File: config.mk
export PLATFORM = ihp-sg13g2
export DESIGN_NAME = sub_bytes
export DESIGN_NICKNAME = d
export VERILOG_FILES = /design/src/rtl/aes_pkg.sv /design/src/rtl/gf16_inv.sv /design/src/rtl/sub_bytes.sv
export SDC_FILE = /design/constraint.sdc
export NUM_CORES = 1
export LEC_CHECK = 0
export ABC_AREA = 1
export ABC_CLOCK_PERIOD_IN_PS = 3300
export BUFFER_PORTS_ARGS = -buffer_cell sg13g2_buf_2
export CAP_MARGIN = 20
export CORE_AREA = 22 22 90 100
export DETAILED_ROUTE_END_ITERATION = 12
export DIE_AREA = 0 0 112 122
export PLACE_DENSITY = 0.71
export SLEW_MARGIN = 25
export SYNTH_ARGS = -nofsm -noshare
export SYNTH_HDL_FRONTEND = slang
export SYNTH_HIERARCHICAL = 1
export SYNTH_SLANG_ARGS = --single-unit
File: constraint.sdc
create_clock -name clk -period 3.3 [get_ports clk]
set_input_delay 0.66 -clock clk [delete_from_list [all_inputs] [get_ports clk]]
set_output_delay 0.66 -clock clk [all_outputs]
set_load 0.02 [all_outputs]
File: src/rtl/aes_pkg.sv
// -----------------------------------------------------------------------------
// aes_pkg
// Shared AES arithmetic package.
//   * byte_t                     : one AES state byte
//   * AES_POLY, SBOX_AFFINE_C    : field polynomial and S-box affine constant
//   * GF16_POLY, GF16_LAMBDA     : GF(2^4) = GF(2)[x]/(x^4+x+1) and the
//                                  quadratic X^2 + X + lambda that extends it
//                                  to GF((2^4)^2)
//   * ISO_MAP, INV_AFFINE_MAP    : 8x8 bit matrices, stored column-wise
//                                  (column j in bits [8j+7:8j])
//   * gf16_mul / gf16_sq / gf16_mul_lambda, mat_mul : datapath helpers
// Composite element layout: bits [7:4] = high coefficient h, bits [3:0] = low
// coefficient l, value = h*X + l.
// -----------------------------------------------------------------------------
package aes_pkg;

    typedef logic [7:0] byte_t;

    localparam logic [8:0] AES_POLY      = 9'h11B;
    localparam byte_t      SBOX_AFFINE_C = 8'h63;
    localparam logic [4:0] GF16_POLY     = 5'b10011;
    // Trace of 4'hC is 1, so X^2 + X + lambda is irreducible over GF(2^4).
    localparam logic [3:0] GF16_LAMBDA   = 4'hC;

    function automatic logic [3:0] gf16_mul(input logic [3:0] a, input logic [3:0] b);
        logic [6:0] p;
        p = '0;
        for (int i = 0; i < 4; i++)
            if (b[i]) p = p ^ (7'({3'b000, a}) << i);
        for (int k = 6; k >= 4; k--)
            if (p[k]) p = p ^ (7'(GF16_POLY) << (k - 4));
        return p[3:0];
    endfunction

    // Squaring is linear over GF(2): x^4 = x+1, x^6 = x^3+x^2.
    function automatic logic [3:0] gf16_sq(input logic [3:0] a);
        return {a[3], a[3] ^ a[1], a[2], a[2] ^ a[0]};
    endfunction

    function automatic logic [3:0] gf16_mul_lambda(input logic [3:0] a);
        return gf16_mul(a, GF16_LAMBDA);
    endfunction

    // Constant 8x8 bit-matrix times vector; folds to an XOR tree.
    function automatic byte_t mat_mul(input logic [63:0] cols, input byte_t v);
        byte_t r;
        r = '0;
        for (int j = 0; j < 8; j++)
            if (v[j]) r = r ^ cols[8*j +: 8];
        return r;
    endfunction

    // ---- Elaboration-time helpers used only to derive the matrices ----------

    // Multiply in GF((2^4)^2) with X^2 = X + lambda.
    function automatic byte_t gf256c_mul(input byte_t a, input byte_t b);
        logic [3:0] hh;
        hh = gf16_mul(a[7:4], b[7:4]);
        return {hh ^ gf16_mul(a[7:4], b[3:0]) ^ gf16_mul(a[3:0], b[7:4]),
                gf16_mul_lambda(hh) ^ gf16_mul(a[3:0], b[3:0])};
    endfunction

    // Linear part of the S-box affine transform: b ^ rotl1 ^ rotl2 ^ rotl3 ^ rotl4.
    function automatic byte_t affine_lin(input byte_t b);
        return b ^ {b[6:0], b[7]} ^ {b[5:0], b[7:6]} ^ {b[4:0], b[7:5]} ^ {b[3:0], b[7:4]};
    endfunction

    // A composite-field root r of the AES polynomial; x^i maps to r^i.
    function automatic byte_t find_root();
        byte_t root, p, acc, cand;
        logic  found;
        root  = 8'h00;
        found = 1'b0;
        for (int c = 2; c < 256 && !found; c++) begin
            cand = 8'(c);
            acc  = 8'h00;
            p    = 8'h01;
            for (int k = 0; k < 9; k++) begin
                if (AES_POLY[k]) acc = acc ^ p;
                p = gf256c_mul(p, cand);
            end
            if (acc == 8'h00) begin
                root  = cand;
                found = 1'b1;
            end
        end
        return root;
    endfunction

    function automatic logic [63:0] derive_iso(input byte_t root);
        logic [63:0] cols;
        byte_t       p;
        cols = '0;
        p    = 8'h01;
        for (int i = 0; i < 8; i++) begin
            cols[8*i +: 8] = p;
            p = gf256c_mul(p, root);
        end
        return cols;
    endfunction

    // Column j is affine_lin(preimage of composite basis vector j).
    function automatic logic [63:0] derive_inv_affine(input logic [63:0] iso);
        logic [63:0] cols;
        cols = '0;
        for (int j = 0; j < 8; j++)
            for (int a = 0; a < 256; a++)
                if (mat_mul(iso, 8'(a)) == (8'h01 << j))
                    cols[8*j +: 8] = affine_lin(8'(a));
        return cols;
    endfunction

    // Matrices are derived from the field definitions so they cannot drift
    // out of step with AES_POLY / GF16_POLY / GF16_LAMBDA.
    localparam logic [63:0] ISO_MAP        = derive_iso(find_root());
    localparam logic [63:0] INV_AFFINE_MAP = derive_inv_affine(ISO_MAP);

endpackage

File: src/rtl/gf16_inv.sv
// -----------------------------------------------------------------------------
// gf16_inv
// Combinational multiplicative inverse in GF(2^4) mod x^4+x+1; 0 maps to 0.
// Ports:
//   a     in  4  operand
//   a_inv out 4  a^-1 (a^14 = a^2 * a^4 * a^8)
// -----------------------------------------------------------------------------
module gf16_inv
    import aes_pkg::*;
(
    input  logic [3:0] a,
    output logic [3:0] a_inv
);

    logic [3:0] a2, a4, a8;

    assign a2    = gf16_sq(a);
    assign a4    = gf16_sq(a2);
    assign a8    = gf16_sq(a4);
    assign a_inv = gf16_mul(gf16_mul(a2, a4), a8);

endmodule

File: src/rtl/sub_bytes.sv
// -----------------------------------------------------------------------------
// sub_bytes
// AES forward S-box for one byte, built in GF((2^4)^2), registered output.
// Ports:
//   clk    in  1  rising-edge clock
//   rst    in  1  asynchronous active-high reset, clears all registers to 0
//   state  in  8  byte to substitute
//   Sstate out 8  S(state), latency 1 (2 with SBOX_PIPE_EN)
// Build option:
//   SBOX_PIPE_EN : adds a register after the GF(2^4) inversion stage.
// -----------------------------------------------------------------------------
module sub_bytes
    import aes_pkg::*;
(
    input  logic       clk,
    input  logic       rst,
    input  logic [7:0] state,
    output logic [7:0] Sstate
);

    byte_t      iso;
    logic [3:0] ah, al, norm, norm_inv;
    logic [3:0] ah_s, ahal_s, ninv_s;
    byte_t      inv_byte, sbox_comb, sstate_next, sstate_reg;

    // Into the composite field.
    assign iso = mat_mul(ISO_MAP, state);
    assign ah  = iso[7:4];
    assign al  = iso[3:0];

    // Norm of (ah*X + al): ah^2*lambda + ah*al + al^2.
    assign norm = gf16_mul_lambda(gf16_sq(ah)) ^ gf16_mul(ah, al) ^ gf16_sq(al);

    gf16_inv u_norm_inv (
        .a     (norm),
        .a_inv (norm_inv)
    );

`ifdef SBOX_PIPE_EN
    logic [3:0] ah_reg, ahal_reg, ninv_reg;
    logic       valid_reg;

    // valid_reg keeps the cleared stage from emitting S(0)=0x63 right after
    // reset; the first post-reset output is 0.
    always_ff @(posedge clk or posedge rst) begin
        if (rst) begin
            ah_reg    <= '0;
            ahal_reg  <= '0;
            ninv_reg  <= '0;
            valid_reg <= 1'b0;
        end else begin
            ah_reg    <= ah;
            ahal_reg  <= ah ^ al;
            ninv_reg  <= norm_inv;
            valid_reg <= 1'b1;
        end
    end

    assign ah_s   = ah_reg;
    assign ahal_s = ahal_reg;
    assign ninv_s = ninv_reg;
`else
    assign ah_s   = ah;
    assign ahal_s = ah ^ al;
    assign ninv_s = norm_inv;
`endif

    // Inverse = (ah*X + (ah^al)) / norm.
    assign inv_byte = {gf16_mul(ah_s, ninv_s), gf16_mul(ahal_s, ninv_s)};

    // Back to the AES basis merged with the affine transform.
    assign sbox_comb = mat_mul(INV_AFFINE_MAP, inv_byte) ^ SBOX_AFFINE_C;

`ifdef SBOX_PIPE_EN
    assign sstate_next = valid_reg ? sbox_comb : 8'h00;
`else
    assign sstate_next = sbox_comb;
`endif

    always_ff @(posedge clk or posedge rst) begin
        if (rst) sstate_reg <= 8'h00;
        else     sstate_reg <= sstate_next;
    end

    assign Sstate = sstate_reg;

endmodule

==> flow_metrics.py, run 1 <==
metrics = {
    "outcome": {
        "outcome": "finished, final reports clean",
    },
    "finish": {
        "most-common-layout-cells": "nand2_1, xnor2_1, buf_1, buf_2, nor2_1",
        "largest_reg_flops": 8,
        "areaGrowthSynthToFinish_pct": 28.1,
        "final_nets": 334,
        "drive_above_1_share_pct": 18.6,
        "mostFrequentLayoutCell": "nand2_1",
        "antenna_cells": 0,
        "fillers": 315,
    },
    "worst_setup_path": {
        "critical-path-top-delay-family": "XOR/XNOR gates",
        "criticalPathCategory": "input port to flop",
        "path_cells": "buf_8 > xor2_1 > buf_2 > xnor2_1 > buf_1 > a22oi_1 > a21o_1 > o21ai_1 > xnor2_1 > nand2_1 > buf_1 > nand2_1 > a22oi_1 > buf_2 > nand2_2 > xnor2_1 > xnor2_1 > xnor2_1 > nand3_1 > nand3_1 > nand3_1 > nand2_2 > nand2_2 > nand2_2",
        "crit_top_cell": "xnor2_1",
        "worstSetupStartpointType": "input port",
        "end_kind": "flop",
        "critical-path-slowest-cell": "xnor2_1",
        "arrival_ns": 3.20,
        "cp.required_ns": 3.34,
        "crit_fanout": 5,
        "critPathMaxStageDelay_ns": 0.19,
        "crit_buf_inv": 5,
    },
    "clock_network": {
        "postCtsHoldBufs": 0,
        "clkSinkCount": 8,
        "clkTransAtPathRegs_ns": 0.03,
        "cts_buffer_depth": 2,
        "cts_buffers": 3,
        "root_buffer": "buf_4",
        "h-tree-depth": 1,
        "cts_tree": "built",
    },
    "timing": {
        "fmax_mhz": 317,
        "rsz0062_at_grt": "yes",
        "report.final.hold_viol_count": 0,
        "setup_violations": 0,
        "whs_ns": 0.861,
        "slew_headroom_pct": 90.6,
        "worst_slew_pin_slew_ns": 0.236,
        "drv_fanout": 0,
        "period_share_pct": 95.6,
        "fin_crit_ns": 3.16,
        "finalMaxSlewViolations": 0,
    },
    "global_route": {
        "grt_max_degree": 9,
        "grt_pass1_vias": 1574,
        "antenna_found_initial": 0,
        "grt_util_metal2_pct": 14.8,
        "grt_use_metal4_pct": 0,
        "gr-max-usage-layer": "Metal2",
        "overflow": 0,
        "gr-usage-all-layers_pct": 5.35,
        "grt_pass1_wl_um": 8470,
        "grtUsagemetal3_pct": 7.61,
    },
    "synthesis": {
        "yosysSeqAreaShare_pct": 14.6,
        "synthDistinctLibCells": 20,
        "syn_avg_cell_area_um2": 11.1,
        "synth_area_um2": 2680,
        "synth_seq_cells": 8,
        "yosysWarningCount": 4,
        "syn_inst": 241,
        "syn_nets": 251,
    },
    "floorplan": {
        "dieWidth_um": 112,
        "die_y_um": 122,
        "coreArea_um2": 5120,
        "die_area_um2": 13700,
        "io_pins": 18,
        "rows": 20,
        "start_util_pct": 52.3,
        "tap_cells": 0,
    },
    "min_path": {
        "hp-class": "input port to async pin",
    },
    "route": {
        "drt_iter0_drc": 75,
        "drt_first_pass_iters": 4,
        "drt_wl_total_um": 5170,
        "drc": 0,
        "wl_per_cell_um": 16.1,
        "num_vias": 1631,
        "via_per_inst": 5.07,
        "antenna_left": 0,
        "metal3WireLength_um": 2060,
        "wl_metal2_um": 2960,
        "wl_metal4_um": 147,
    },
    "flow_run": {
        "cap_violations": 0,
    },
    "placed_design": {
        "hpwl_um": 4320,
        "port_buffers": 17,
        "gp_congestion": 0.502,
    },
}
-- worst paths after layout --
check	from	to	slack (ns)	cells past startpoint
worst max-delay path	state[2]	Sstate[1]	0.14	24
worst min-delay path	rst	Sstate[0]	0.86	2
max in group asynchronous	rst	Sstate[2]	2.42	2
min in group clk	Sstate[2]	Sstate[2]	1.07	1
-- what timing repair did --
action                                  CTS  global route
gates resized for setup                   0            20
setup buffers                             0            14
endpoints found under the setup margin    0             8
-- layer usage --
layer	part of all wire (%)	vias to the layer above
Metal5	0	-
Metal4	2.8	0
Metal3	40	27
Metal2	57	689
Metal1	-	915
-- synth_stat cells --
cell | count | area share, %
nor2b_1 | 1 | 0.34
nand2_2 | 10 | 4.1
inv_2 | 2 | 0.54
nor4_1 | 1 | 0.41
dfrbpq_1 | 8 | 15
o21ai_1 | 5 | 1.7
a22oi_1 | 3 | 1.2
inv_1 | 19 | 3.9
a21o_1 | 1 | 0.47
nand4_1 | 1 | 0.41
inv_4 | 2 | 0.81
nand2_1 | 73 | 20
nand2b_2 | 1 | 0.54
nor2_2 | 1 | 0.41
nand3_1 | 19 | 6.4
xnor2_1 | 58 | 31
xor2_1 | 10 | 5.4
nor2_1 | 23 | 6.2
a21oi_2 | 1 | 0.54
nand2b_1 | 2 | 0.68
-- logic make-up (layout without fill, tap and decap cells) --
group	count (synthesis)	in the layout	share of synthesized area (%)
buffers and inverters	23	104	5.22
XOR/XNOR	68	68	36.9
AO/OA/AOI/OAI	10	10	3.93
flip-flops	8	8	14.6
AND/OR/NAND/NOR	132	132	39.3
-- final cells by class --
class | instances | area (µm²) | area share, %
clock buffer | 3 | 43.5 | 1.27
inverter | 23 | 147 | 4.29
multi-input combinational | 210 | 2180 | 63.6
sequential | 8 | 392 | 11.4
timing repair buffer | 78 | 664 | 19.4
-- per-stage QoR --
step / cell area, µm² / setup TNS, ns / std cells / utilization [%] / setup WS [ns]
finish: 3430 / 0 / 322 / 67.0 / 0.145
global route: 3430 / -0.144 / 322 / 67.0 / -0.0677
CTS: 3220 / 0 / 308 / 63.0 / 0.0966
detailed placement: 3180 / -0.0978 / 305 / 62.2 / -0.0637
global placement: 3180 / 0 / 305 / 62.2 / 0.0114
floorplan: 2680 / -0.0363 / 241 / - / -0.0363
Power of run 1 is left out: the tool's default activity adds up to more than one toggle a clock period on the data nets, which glitch-free logic cannot reach.
==> run 2, diff against run 1 <==
BUFFER_PORTS_ARGS = unset   (was -buffer_cell sg13g2_buf_2)
DONT_BUFFER_PORTS = 1   (was unset)
PLACE_DENSITY = 0.67   (was 0.71)
==> run 2 against run 1 <==
Against the previous run:
- die area stayed put
- cell count is 16% lower
- flip-flop and latch count stayed put
- design area is 14% lower
- fmax is 4.2% higher
- via count is 13% lower
- critical endpoint unchanged
- global-route usage is 0.66 points lower
- first-iteration DRC count is 13% lower
- count of clock-buffer cells in the layout stayed put
- setup slack better by 0.13 ns
==> flow_metrics.py, run 2 (synthesis gave the netlist of run 1 again) <==
metrics = {
    "finish": {
        "fin_util_pct": 57.4,
        "largest_reg_flops": 8,
        "most-common-layout-cells": "nand2_1, xnor2_1, nor2_1, buf_1, nand3_1",
        "fin_area_um2": 2940,
        "fin_cells": 272,
        "drive_above_1_share_pct": 9.93,
        "fillers": 308,
        "mostFrequentLayoutCell": "nand2_1",
        "areaGrowthSynthToFinish_pct": 9.76,
        "antenna_cells": 0,
        "final_nets": 284,
    },
    "floorplan": {
        "coreArea_um2": 5120,
        "tap_cells": 0,
        "die_y_um": 122,
        "io_pins": 18,
        "dieWidth_um": 112,
        "start_util_pct": 52.3,
        "rows": 20,
        "die_area_um2": 13700,
    },
    "worst_setup_path": {
        "arrival_ns": 3.07,
        "startpoint": "state[5]",
        "path_depth": 25,
        "crit_top_cell": "nand2_1",
        "crit_buf_inv": 4,
        "critical-path-slowest-cell": "xnor2_1",
        "critPathMaxStageDelay_ns": 0.20,
        "cp.required_ns": 3.34,
        "worstSetupStartpointType": "input port",
        "end_kind": "flop",
        "crit_fanout": 6,
        "critPathCapture": "Sstate[1]",
        "criticalPathCategory": "input port to flop",
        "critical-path-top-delay-family": "simple AND/OR/NAND/NOR gates",
    },
    "route": {
        "drt_first_pass_iters": 4,
        "num_vias": 1424,
        "antenna_left": 0,
        "wl_metal4_um": 47,
        "wl_metal2_um": 2430,
        "wl_per_cell_um": 15.9,
        "drc": 0,
        "drt_wl_total_um": 4330,
        "metal3WireLength_um": 1850,
        "via_per_inst": 5.24,
        "drt_iter0_drc": 65,
    },
    "flow_run": {
        "cap_violations": 0,
    },
    "min_path": {
        "hp-class": "input port to async pin",
    },
    "clock_network": {
        "cts_buffers": 3,
        "cts_tree": "built",
        "clkTransAtPathRegs_ns": 0.03,
        "clkSinkCount": 8,
        "h-tree-depth": 1,
        "postCtsHoldBufs": 0,
        "root_buffer": "buf_4",
        "cts_buffer_depth": 2,
    },
    "placed_design": {
        "hpwl_um": 3840,
        "dp.cells": 261,
        "gp_congestion": 0.492,
        "placed_cell_area_um2": 2830,
        "port_buffers": 0,
    },
    "timing": {
        "worst_slew_pin_slew_ns": 0.239,
        "finalMaxSlewViolations": 0,
        "slew_headroom_pct": 90.5,
        "drv_fanout": 0,
        "setup_tns_ns": 0,
        "fmax_mhz": 330,
        "setup_violations": 0,
        "report.final.hold_viol_count": 0,
        "fin_crit_ns": 3.03,
        "period_share_pct": 91.7,
    },
    "global_route": {
        "grt_pass1_wl_um": 7530,
        "gr-usage-all-layers_pct": 4.68,
        "grt_max_degree": 9,
        "grt_pass1_vias": 1392,
        "antenna_found_initial": 0,
        "overflow": 0,
    },
    "outcome": {
        "outcome": "finished, final reports clean",
    },
}
-- run 2: final cells by class --
class	count	area, µm²	area share, %
multi-input combinational	210	2150	73.1
timing repair buffer	28	212	7.23
clock buffer	3	43.5	1.48
inverter	23	142	4.82
sequential	8	392	13.3
-- run 2: worst min-delay path by stage --
stage / to / cells after the start / start / slack (ns)
after CTS: Sstate[3] / 1 / rst / 0.79
final: Sstate[3] / 1 / rst / 0.79
after global routing: Sstate[0] / 1 / rst / 0.82
after detailed placement: Sstate[0] / 0 / Sstate[0] / 0.86
after floorplan: Sstate[0] / 0 / Sstate[0] / 0.85
after global placement: Sstate[7] / 0 / Sstate[7] / 0.86
-- run 2: routing by layer --
| layer | up-vias | part of all wire [%] | GRT usage [%] |
|---|---|---|---|
| Metal4 | 0 | 1.1 | 0 |
| Metal5 | - | 0 | 0 |
| Metal3 | 10 | 43 | 7.00 |
| Metal1 | 812 | - | - |
| Metal2 | 602 | 56 | 12.5 |
-- run 2: what timing repair did --
item                                    in CTS  in global routing
resized for setup                            0                  1
setup buffers                                0                  8
endpoints found under the setup margin       0                  6
-- run 2: through the flow --
| stage | hold slack [ns] | setup WS [ns] |
|---|---|---|
| 3_5_place_dp | 0.862 | 0.0320 |
| 3_3_place_gp | 0.861 | 0.0151 |
| 2_1_floorplan | 0.852 | -0.0363 |
| 5_1_grt | 0.825 | -0.00143 |
| 4_1_cts | 0.794 | 0.196 |
| 6_report | 0.788 | 0.272 |
Power of run 2 is left out for the same reason.
==> run 3, diff against run 2 <==
==> constraint.sdc (replaced) <==
create_clock -name clk -period 3.3 [get_ports clk]
set_input_delay 0.165 -clock clk [delete_from_list [all_inputs] [get_ports clk]]
set_output_delay 0.165 -clock clk [all_outputs]
set_load 0.02 [all_outputs]
==> run 3 against run 2 <==
Against the previous run:
- utilization is 3.8 points lower
- routed wire length down 2.3%
- die area stayed put
- critical path depth decreased by 3
- hold slack lost 0.49 ns
- cell count is 9.2% lower
- critical path type unchanged
- highest routed layer unchanged
==> flow_metrics.py, run 3 (synthesis gave the netlist of run 1 again) <==
metrics = {
    "flow_run": {
        "cap_violations": 0,
    },
    "finish": {
        "most-common-layout-cells": "nand2_1, xnor2_1, nor2_1, inv_1, nand3_1",
        "fin_cells": 247,
        "antenna_cells": 0,
        "drive_above_1_share_pct": 8.10,
        "areaGrowthSynthToFinish_pct": 2.44,
        "mostFrequentLayoutCell": "nand2_1",
        "final_nets": 259,
        "largest_reg_flops": 8,
    },
    "clock_network": {
        "cts_tree": "built",
        "cts_setup_buffers": 0,
        "clkSinkCount": 8,
        "h-tree-depth": 1,
        "postCtsHoldBufs": 0,
        "root_buffer": "buf_4",
        "cts_resized": 0,
        "clkTransAtPathRegs_ns": 0.03,
        "cts_buffer_depth": 2,
        "cts_buffers": 3,
    },
    "route": {
        "wl_metal4_um": 71,
        "antenna_left": 0,
        "wl_per_cell_um": 17.1,
        "num_vias": 1341,
        "metal3WireLength_um": 1830,
        "drt_wl_total_um": 4230,
        "wl_metal2_um": 2330,
        "drt_first_pass_iters": 4,
        "via_per_inst": 5.43,
        "drc": 0,
        "drt_iter0_drc": 53,
    },
    "worst_setup_path": {
        "crit_fanout": 6,
        "crit_top_cell": "xnor2_1",
        "criticalPathCategory": "input port to flop",
        "crit_buf_inv": 3,
        "critical-path-slowest-cell": "xnor2_1",
        "cp.required_ns": 3.34,
        "critPathMaxStageDelay_ns": 0.25,
        "path_cells": "xnor2_1 > xnor2_1 > buf_1 > a22oi_1 > a21o_1 > xnor2_1 > xnor2_1 > inv_4 > nand2_2 > nand2_1 > a22oi_1 > inv_1 > nor2_1 > xnor2_1 > xnor2_1 > xnor2_1 > nand3_1 > nand3_1 > nand3_1 > nand2_2 > nand2_2 > nand2_2",
        "critical-path-top-delay-family": "XOR/XNOR gates",
        "arrival_ns": 2.93,
        "end_kind": "flop",
        "worstSetupStartpointType": "input port",
    },
    "timing": {
        "fmax_mhz": 346,
        "drv_fanout": 0,
        "worst_slew_pin_slew_ns": 0.299,
        "period_share_pct": 87.5,
        "finalMaxSlewViolations": 0,
        "rsz0062_at_grt": "no",
        "report.final.hold_viol_count": 0,
        "slew_headroom_pct": 88.1,
        "fin_crit_ns": 2.89,
        "setup_violations": 0,
        "whs_ns": 0.294,
        "setup_tns_ns": 0,
    },
    "placed_design": {
        "port_buffers": 0,
        "hpwl_um": 3720,
        "dp.cells": 244,
        "gp_congestion": 0.497,
    },
    "global_route": {
        "grt_max_degree": 9,
        "overflow": 0,
        "grt_pass1_wl_um": 7390,
        "grt_pass1_vias": 1315,
        "gr-usage-all-layers_pct": 4.62,
        "antenna_found_initial": 0,
    },
    "floorplan": {
        "rows": 20,
        "coreArea_um2": 5120,
        "dieWidth_um": 112,
        "tap_cells": 0,
        "die_area_um2": 13700,
        "die_y_um": 122,
        "io_pins": 18,
        "start_util_pct": 52.3,
    },
    "min_path": {
        "hp-class": "input port to async pin",
    },
    "outcome": {
        "outcome": "finished, final reports clean",
    },
}
run 3: path summary, 6_finish.rpt:
check,from,to,slack (ns),cells past startpoint
setup / recovery,state[7],Sstate[1],0.41,22
hold / removal,rst,Sstate[3],0.29,1
max in group asynchronous,rst,Sstate[2],2.99,1
min in group clk,Sstate[1],Sstate[1],0.54,0
run 3: final cells by class:
type	count	area [µm²]
fill	317	2380
multi-input combinational	210	2140
sequential	8	392
inverter	23	140
clock buffer	3	43.5
timing repair buffer	3	21.8
run 3: through the flow:
stage | instance area [µm²] | util [%] | setup WS [ns]
floorplan | 2680 | - | 0.427
global placement | 2700 | 52.7 | 0.294
detailed placement | 2700 | 52.7 | 0.259
CTS | 2740 | 53.6 | 0.419
global route | 2740 | 53.6 | 0.0728
finish | 2740 | 53.6 | 0.411
run 3: metal layers:
metal	vias up	part of all wire [%]	global-route usage, %
Metal3	20	43	6.53
Metal2	561	55	12.9
Metal4	0	1.7	0
Metal1	760	-	-
Metal5	-	0	0
Power of run 3 is left out for the same reason.
